===== src/rtl/signed_divider.sv =====
// signed_divider: 32-bit signed restoring divider, one quotient bit per cycle.
// Quotient truncates toward zero and the remainder takes the dividend's sign.
module signed_divider (
  input  logic        clock,
  input  logic        reset,
  input  logic [31:0] RegAOut,
  input  logic [31:0] RegBOut,
  input  logic        DivCtrl,
  output logic        DivDone,
  output logic        DivZero,
  output logic [31:0] DivHIOut,
  output logic [31:0] DivLOOut
);
  typedef enum logic [1:0] {IDLE, RUN, FIX, DONE} state_t;
  state_t state, state_nx;
  logic [5:0]  cnt;
  logic [31:0] rem, quo, dvs, abs_a, abs_b;
  logic        sa, sq;
  logic [32:0] sh, diff;
  assign abs_a = RegAOut[31] ? -RegAOut : RegAOut;
  assign abs_b = RegBOut[31] ? -RegBOut : RegBOut;
  // 33-bit working value: remainder shifted left with the next dividend bit
  assign sh    = {rem, quo[31]};
  assign diff  = sh - {1'b0, dvs};
  always_ff @(posedge clock or negedge reset)
    if (!reset) state <= IDLE;
    else state <= state_nx;
  always_comb begin
    state_nx = state;
    if (state == IDLE && DivCtrl) state_nx = (RegBOut == 32'd0) ? DONE : RUN;
    else if (!DivCtrl) state_nx = IDLE;
    else if (state == RUN && cnt == 6'd31) state_nx = FIX;
    else if (state == FIX) state_nx = DONE;
  end
  always_ff @(posedge clock or negedge reset)
    if (!reset) begin
      cnt      <= '0;
      rem      <= '0;
      quo      <= '0;
      dvs      <= '0;
      sa       <= 1'b0;
      sq       <= 1'b0;
      DivDone  <= 1'b0;
      DivZero  <= 1'b0;
      DivHIOut <= '0;
      DivLOOut <= '0;
    end else if (state == IDLE && DivCtrl) begin
      quo <= abs_a;
      dvs <= abs_b;
      sa  <= RegAOut[31];
      sq  <= RegAOut[31] ^ RegBOut[31];
      cnt <= '0;
      rem <= '0;
      if (RegBOut == 32'd0) begin
        DivDone <= 1'b1;
        DivZero <= 1'b1;
      end
    end else if (state == RUN && DivCtrl) begin
      rem <= diff[32] ? sh[31:0] : diff[31:0];
      quo <= {quo[30:0], ~diff[32]};
      cnt <= cnt + 6'd1;
    end else if (state == FIX && DivCtrl) begin
      DivLOOut <= sq ? -quo : quo;
      DivHIOut <= sa ? -rem : rem;
      DivDone  <= 1'b1;
    end else if (state == DONE && !DivCtrl) begin
      DivDone <= 1'b0;
      DivZero <= 1'b0;
    end
endmodule


===== config.mk =====
export PLATFORM = ihp-sg13g2
export DESIGN_NAME = signed_divider
export DESIGN_NICKNAME = d
export VERILOG_FILES = /design/src/rtl/signed_divider.sv
export SDC_FILE = /design/constraint.sdc
export NUM_CORES = 1
export LEC_CHECK = 0
export ABC_AREA = 1
export BUFFER_PORTS_ARGS = -buffer_cell sg13g2_buf_4
export CORE_ASPECT_RATIO = 1.75
export CORE_MARGIN = 25
export CORE_UTILIZATION = 50
export DETAILED_ROUTE_END_ITERATION = 12
export PLACE_DENSITY = 0.74
export SYNTH_ARGS = -nofsm -noshare
export SYNTH_HDL_FRONTEND = slang
export SYNTH_SLANG_ARGS = --single-unit

===== constraint.sdc =====
create_clock -name clock -period 3.06 [get_ports clock]
set_input_delay 0.918 -clock clock [delete_from_list [all_inputs] [get_ports clock]]
set_output_delay 0.918 -clock clock [all_outputs]
set_load 0.05 [all_outputs]

==> results of run 1 <==
kinds of logic after synthesis:
kind of cell           count (synthesis)
flip-flops                           172
AND/OR/NAND/NOR                      546
buffers and inverters                205
AO/OA/AOI/OAI                        328
XOR/XNOR                             150
cell type report:
type                    count  area [um2]  share of cell area [%]
repair buffers            489        4800                    18.8
clock buffers              49        1500                    5.88
inverters                 138         871                    3.41
multi-input cells        1024        9890                    38.7
clock inverters            12        65.3                   0.256
flip-flops and latches    172        8440                    33.0
routing by layer:
layer | vias up | GRT usage, % | routed length [um]
Metal1 | 5614 | - | -
Metal2 | 4921 | 24.1 | 23800
Metal3 | 407 | 12.8 | 17800
Metal4 | 4 | 0.526 | 3070
Metal5 | - | 0 | 7
power by group through the flow:
| stage | combinational [W] | sequential [W] | clock, W |
|---|---|---|---|
| after floorplan | 0.00174 | 0.00473 | 0 |
| final | 0.00357 | 0.00427 | 0.00233 |
| after global routing | 0.00389 | 0.00434 | 0.00246 |
| after CTS | 0.00330 | 0.00427 | 0.00234 |
| after detailed placement | 0.00328 | 0.00429 | 0 |
| after global placement | 0.00322 | 0.00427 | 0 |
stage by stage:
step / instance area, um2 / instances
after CTS: 24600 / 1775
after floorplan: 19700 / 1401
after global routing: 25600 / 1884
after detailed placement: 22500 / 1654
after global placement: 22500 / 1654
final: 25600 / 1884
state kept, by name, summed over array words and instances (netlist names):
| name | cells |
|---|---|
| DivDone | 1 |
| DivHIOut | 32 |
| DivLOOut | 32 |
| DivZero | 1 |
| cnt | 6 |
| dvs | 32 |
| quo | 32 |
| rem | 32 |
| sa | 1 |
| sq | 1 |
| state | 2 |
worst max-delay path, delay by kind of cell:
kind,cells,cell delay (ns)
buffers and inverters,9,0.46
AOI/OAI and AO/OA,2,0.25
and+or+nand+nor,20,1.93
cell usage after synthesis, types with 3 or more instances:
master and instances:
nor2_2 24, xnor2_1 120, inv_2 13, nand4_1 4, buf_1 56, nor3_1 8, dfrbpq_1 172, nand2b_1 26
or2_1 3, nand3_1 50, xor2_1 30, nand3b_1 4, o21ai_1 127, buf_8 7, a22oi_1 11, nor3_2 16
inv_4 7, nand2_1 150, inv_1 117, a21oi_1 184, a21oi_2 5, nor2_1 197, nand2b_2 4, nand2_2 41
nor2b_1 13
worst paths after layout:
path,cells past startpoint,endpoint,start,slack [ns]
setup / recovery,31,DivDone,RegBOut[1],-0.26
hold / removal,2,cnt[2],cnt[2],0.30
setup reg to reg,40,DivLOOut[4],quo[2],-0.17
hold reg to reg,2,cnt[2],cnt[2],0.30
max in group asynchronous,5,DivHIOut[9],reset,1.49
min in group asynchronous,2,quo[14],reset,0.92
what timing repair did:
action	CTS	global route
endpoints found under the setup margin	5	59
resized for setup	7	46
cloned	0	0
pin swaps	4	32
setup buffers	60	128
endpoints found under the hold margin	0	0
==> out/results.ini, run 1 <==
[status]
outcome = finished, violations left
violations = fanout limit, setup timing

[global_route]
grt_max_degree = 17
grt_pass1_wl_mm = 66.6
grt_util_all_layers_pct = 9.05
grt_pass1_vias = 10200
antenna_found_initial = 0
overflow = 0

[logic_synthesis]
synthXorXnorAreaFrac_pct = 11.1
synthMuxAreaShare_pct = 0
synth_compound_area_share_pct = 15.4
yosysWarnings = 1
yosys.area_share.simple_pct = 23.5
synth_nets = 1468
ys_seq_area_share_pct = 42.8
synth_ff_type = dfrbpq_1
ys_ff_latch = 172
synth_comb_area_leader = simple AND/OR/NAND/NOR gates
yosysTopAreaCell = dfrbpq_1
synth.avg_cell_area_um2 = 14.1
synthCells = 1401
synth_top_area_share_pct = 42.8
synth_cell_types = 34
synth_area_um2 = 19700
synthTopCellsByArea = dfrbpq_1 43%, xnor2_1 8.8%, a21oi_1 8.5%

[timing]
fin_crit_ns = 3.32
tightest_slew_ns = 0.414
holdWs_ns = 0.301
finalClockSkew_ns = 0.0128
max_freq_mhz = 301
grt_setup_unrepaired = yes
drv_fanout = 1
period_share_pct = 109
relSlewSlack_pct = 83.5
maxSlewViolCount = 0
fin_tns_setup_ns = -2.02
hold_violations = 0
fin_ws_ns = -0.261
setup_viol = 11

[die]
initial_core_util_pct = 50.6
die_y_um = 313
rows = 69
tap_cells = 0
io_pins = 133
die_area_um2 = 62500
fp.dieW_um = 200
placeableCoreArea_um2 = 38900

[worst_setup_path]
cp_max_fo = 2
cp_common_cell = nor2_2
critPathRequiredTime_ns = 3.30
slowest_delay_ns = 0.17
crit_path_start_kind = input port
crit_path_top_delay_cell = nand3b_1
worstPathArrival_ns = 3.56
cp-end-kind = flop
critPathKind = in2reg

[detailed_routing]
via_per_inst = 5.81
vias = 10900
drt-total-wl_mm = 44.6
ant_nets = 0
avgRoutedWirePerCell_um = 23.7
first_iter_violations = 680
first_pass_iters = 5
drc = 0

[power]
pwr-share-comb_pct = 35.1
p_sw_share_pct = 31.6
power_w = 0.0102
power_leakage_nw = 1020
seqPwrFrac_pct = 42.0
power_switching_w = 0.00321
p_clk_share_pct = 22.9
max-vdd-ir-drop_mv = 14.0
powerDensity_nw_per_um2 = 398
p_int_w = 0.00695

[clock_tree]
cts_buffer_depth = 3
htreeDepth = 5
cts_tree = done
cts_sinks = 172
cts_hold_buf = 0
clock_latency_ns = 0.38
clk_pin_slew_ns = 0.03
cts-root-buf = buf_8
numCtsBuffers = 49

[cells_and_area]
final_common_cell = buf_1
drive_gt1_share_pct = 19.1
fin_util_pct = 65.7
antenna_cells = 0
area_growth_pct = 29.8
mostFrequentLayoutCells = 325 x buf_1, 197 x nor2_1, 183 x a21oi_1
n_fill_cell = 1959
fin_nets = 1941

[placed_design]
dp_slack_ns = -0.476
hpwl_mm = 31.7
io_buffers = 132
routabilityCongestion = 0.533

[run]
maxCapViolations = 0

[hold_path]
holdCritPathClass = reg2reg

(Power assumes the default switching activity.)
==> inputs of run 2 (changes only) <==
- CORE_MARGIN: 25 -> not set
- REMOVE_ABC_BUFFERS: not set -> 1
- SETUP_SLACK_MARGIN: not set -> 0.5
==> run 2 against run 1 <==
Net effect: the run still ends with fanout limit, setup timing unresolved; fmax is 16% lower; highest routed layer unchanged; clock-buffer cell count stayed put; critical path type is now reg2reg; utilization rose by 14 points; sequential power rose by 2%.
==> out/results.ini, run 2 (same netlist as run 1, synthesis figures left out) <==
[global_route]
overflow = 0
grt_util_all_layers_pct = 15.3
antenna_found_initial = 0
grt_max_degree = 17
grt_pass1_wl_mm = 95.9
grt_pass1_vias = 13500

[worst_setup_path]
worstReg2RegEnd = rem[12]
crit_path_top_delay_cell = dfrbpq_1
cp_max_fo = 2
r2r_start = dvs[2]
ff2ff_path_depth = 41
worstPathArrival_ns = 4.16
critPathBufInv = 25
setup.worst_path.start = dvs[2]
rrSetupSlack_ns = -0.88
critical_path.top_delay_family = buffers and inverters
critPathRequiredTime_ns = 3.28
cp_common_cell = buf_1
crit_path_start_kind = flop
slowest_delay_ns = 0.19
critPathKind = reg2reg
cp-end-kind = flop

[timing]
fin_ws_ns = -0.882
hold_violations = 0
relSlewSlack_pct = 87.0
finalClockSkew_ns = 0.0183
fin_crit_ns = 3.94
max_freq_mhz = 254
drv_fanout = 1
tightest_slew_ns = 0.325
period_share_pct = 129
grt_setup_unrepaired = yes
maxSlewViolCount = 0
setup_viol = 88

[status]
outcome = finished, violations left
violations = fanout limit, setup timing

[placed_design]
place_inst = 1645
io_buffers = 132
dpl_cell_area_um2 = 22400
hpwl_mm = 31.9
routabilityCongestion = 0.497

[hold_path]
holdCritPathClass = reg2reg
whs_path_depth = 2
hold_end = DivDone
min_from = DivDone

[power]
power_leakage_nw = 834
powerDensity_nw_per_um2 = 401
max-vdd-ir-drop_mv = 10.3

[die]
initial_core_util_pct = 50.4
fp.dieW_um = 185
die_y_um = 298
die_area_um2 = 55100
tap_cells = 0
rows = 69
io_pins = 133
placeableCoreArea_um2 = 39100

[clock_tree]
cts_sinks = 172
clk_pin_slew_ns = 0.04
cts-root-buf = buf_8
cts_buffer_depth = 3
cts_hold_buf = 0
clock_latency_ns = 0.39
cts_tree = done
numCtsBuffers = 49
htreeDepth = 5

[cells_and_area]
mostFrequentLayoutCells = 615 x buf_1, 182 x buf_2, 178 x nor2_1
final_cells = 2405
area_growth_pct = 58.7
final_area_um2 = 31300
drive_gt1_share_pct = 27.9
antenna_cells = 0
final_common_cell = buf_1
fin_nets = 2462

[detailed_routing]
vias = 16100
ant_nets = 0
drc = 0
via_per_inst = 6.68
avgRoutedWirePerCell_um = 33.2
drt-total-wl_mm = 79.9
first_iter_violations = 1999
first_pass_iters = 7

[run]
maxCapViolations = 0

[run 2: cell count changes in the layout (fill, tap and decap cells not counted), moves of 35 or more]
cell	before	now
buf_1	325	615
nand2_1	137	102
nand2_2	54	89
buf_8	41	106
buf_2	20	182
[run 2: cell type report]
| type | instances | area, um2 |
|---|---|---|
| sequential | 172 | 8440 |
| timing repair buffer | 1010 | 10100 |
| inverter | 138 | 867 |
| multi-input combinational | 1024 | 10200 |
| clock inverter | 12 | 65.3 |
| clock buffer | 49 | 1500 |
| fill | 1327 | 7810 |
[run 2: where the power goes]
group / switching (W) / internal (W)
Sequential: 0.000454 / 0.00392
Clock: 0.000858 / 0.00157
Combinational: 0.00316 / 0.00257
Total: 0.00447 / 0.00806
[run 2: worst max path at each step]
stage          slack (ns)  depth (start not counted)       to
2_1_floorplan       -2.07                          7  quo[10]
3_3_place_gp        -0.58                         31  dvs[29]
3_5_place_dp        -0.65                         31  dvs[29]
4_1_cts             -0.18                         40   dvs[8]
5_1_grt             -0.96                         41   dvs[8]
6_report            -0.88                         41  rem[12]
[run 2: timing repair]
item	CTS	global route
setup buffers	614	85
pin swaps	82	105
gates resized for setup	124	332
setup endpoints to repair	72	102
[run 2: worst reg2reg max path: cells and delay by family, from the launching register on]
kind                   cells  stage delay (ns)
buffers and inverters     25             1.94
AND/OR/NAND/NOR           14             1.36
flip-flops                 1             0.19
AO/OA/AOI/OAI              1             0.13
XOR/XNOR                   1             0.15
[run 2: per-stage QoR]
stage	utilization (%)	TNS, ns	hold WS, ns	worst slack (ns)	power, W
floorplan	-	-287.66	0.281	-2.07	0.00636
global placement	57.2	-6.75	0.287	-0.582	0.00746
detailed placement	57.2	-8.13	0.295	-0.655	0.00753
CTS	74.4	-1.50	0.303	-0.177	0.0109
global route	80.0	-49.30	0.323	-0.963	0.0129
finish	80.0	-37.89	0.304	-0.882	0.0125
[run 2: per-layer routing]
| metal | routed length, um | up-vias | part of all wire [%] | global-route usage (%) |
|---|---|---|---|---|
| Metal2 | 36400 | 7339 | 46 | 40.6 |
| Metal5 | 282 | - | 0.35 | 0 |
| Metal4 | 18900 | 98 | 24 | 5.94 |
| Metal3 | 24300 | 1975 | 30 | 17.4 |
| Metal1 | - | 6645 | - | - |
==> inputs of run 3 (changes only) <==
- BUFFER_PORTS_ARGS: -buffer_cell sg13g2_buf_4 -> not set
- DONT_BUFFER_PORTS: not set -> 1
- PLACE_DENSITY: 0.74 -> 0.7
==> run 3 against run 2 <==
Net effect: the flow still finishes with violations (fanout limit, setup timing); utilization decreased by 9.9 points; final cell count shrank 12%; sequential power is 12% higher; combinational power shrank 29%; clock-buffer cell count did not move; non-clock buffer count is 283 lower; die area is the same; clock power down 2%; first-iteration DRC count fell by 35%; global-route usage down 2.4 points; register-to-register slack improved by 0.26 ns; wire length shrank 24%; highest routed layer unchanged.
==> out/results.ini, run 3 (same netlist as run 1, synthesis figures left out) <==
[status]
outcome = finished, violations left
violations = fanout limit, setup timing

[worst_setup_path]
crit_path_top_delay_cell = dfrbpq_1
critPathRequiredTime_ns = 3.30
rrSetupSlack_ns = -0.62
critical_path.top_delay_family = buffers and inverters
slowest_delay_ns = 0.19
cp_common_cell = buf_1
worstPathArrival_ns = 3.92
path_depth = 44
ff2ff_path_depth = 44
crit_path_start_kind = flop
cp-end-kind = flop
critPathKind = reg2reg
critPathBufInv = 36
cp_max_fo = 3

[die]
die_area_um2 = 55100
die_y_um = 298
rows = 69
tap_cells = 0
fp.dieW_um = 185
io_pins = 133
initial_core_util_pct = 50.4
placeableCoreArea_um2 = 39100

[placed_design]
hpwl_mm = 28.7
dpl_cell_area_um2 = 20000
dp_slack_ns = -0.408
routabilityCongestion = 0.509
io_buffers = 0

[hold_path]
holdCritPathClass = reg2reg
whs_path_depth = 2

[detailed_routing]
first_pass_iters = 5
via_per_inst = 6.33
first_iter_violations = 1293
avgRoutedWirePerCell_um = 28.6
vias = 13400
ant_nets = 0
drt-total-wl_mm = 60.7
drc = 0

[cells_and_area]
area_growth_pct = 39.1
n_fill_cell = 1678
final_common_cell = buf_1
mostFrequentLayoutCells = 559 x buf_1, 185 x nor2_1, 164 x a21oi_1
fin_nets = 2179
fin_util_pct = 70.1
antenna_cells = 0
drive_gt1_share_pct = 20.6
final_area_um2 = 27400

[power]
power_w = 0.0113
p_sw_share_pct = 34.1
seqPwrFrac_pct = 43.3
max-vdd-ir-drop_mv = 10.3
p_int_w = 0.00747
power_leakage_nw = 976
p_clk_share_pct = 20.8
pwr-share-comb_pct = 35.9
powerDensity_nw_per_um2 = 414
power_switching_w = 0.00386

[timing]
tightest_slew_ns = 0.323
finalClockSkew_ns = 0.00807
relSlewSlack_pct = 87.1
max_freq_mhz = 272
setup_viol = 77
hold_violations = 0
drv_fanout = 1
period_share_pct = 120
fin_ws_ns = -0.621
maxSlewViolCount = 0
fin_crit_ns = 3.68
grt_setup_unrepaired = yes
holdWs_ns = 0.309

[clock_tree]
clk_pin_slew_ns = 0.03
htreeDepth = 5
numCtsBuffers = 49
clock_latency_ns = 0.38
cts_tree = done
cts_sinks = 172
cts_buffer_depth = 3
cts-root-buf = buf_8

[global_route]
grt_pass1_vias = 11700
grt_pass1_wl_mm = 81.6
overflow = 0
grt_max_degree = 173
grt_util_all_layers_pct = 12.9
antenna_found_initial = 0

[run]
maxCapViolations = 0

## run 3: cell count changes in the layout (fill, tap and decap cells not counted), sizes merged
cell and delta:
buf -283
## run 3: path summary, 6_finish.rpt
| kind | end | startpoint |
|---|---|---|
| min reg2reg | cnt[4] | cnt[4] |
| max in group asynchronous | dvs[8] | reset |
| max reg2reg | rem[4] | dvs[2] |
| min | cnt[4] | cnt[4] |
| min in group asynchronous | DivLOOut[23] | reset |
| max | rem[4] | dvs[2] |
## run 3: final cells by class
type | instances | area [um2] | share of cell area, %
repair buffers | 727 | 6320 | 23.1
clock inverters | 12 | 65.3 | 0.238
multi-input cells | 1024 | 10200 | 37.2
inverters | 138 | 862 | 3.15
clock buffers | 49 | 1500 | 5.49
flip-flops and latches | 172 | 8440 | 30.8
## run 3: timing repair
| item | in CTS | in global routing |
|---|---|---|
| resized for setup | 102 | 214 |
| endpoints found under the setup margin | 68 | 95 |
| setup buffers | 533 | 66 |
| pin swaps | 57 | 81 |
| hold buffers | 0 | 0 |
## run 3: power groups by stage
stage	clock network (W)	registers [W]	logic (W)
final	0.00236	0.00491	0.00407
after global routing	0.00247	0.00498	0.00431
after CTS	0.00234	0.00490	0.00319
after detailed placement	0	0.00491	0.00206
after global placement	0	0.00490	0.00201
after floorplan	0	0.00477	0.00159
## run 3: metal layers
| layer | vias up | wire length, um | track usage [%] |
|---|---|---|---|
| Metal5 | - | 170 | 0 |
| Metal4 | 42 | 9450 | 3.38 |
| Metal3 | 1137 | 20500 | 15.4 |
| Metal2 | 6186 | 30700 | 35.1 |
| Metal1 | 6072 | - | - |
## run 3: metrics by stage
stage               TNS (ns)  std cells
finish                -17.59       2122
global route          -30.58       2122
CTS                        0       2056
detailed placement     -5.08       1462
global placement       -3.46       1462
floorplan            -287.66       1334
## run 3: worst min-delay path, delay by kind of cell, from the launching register on
| kind | cells | cell delay, ns |
|---|---|---|
| simple gates | 2 | 0.10 |
| flops | 1 | 0.18 |
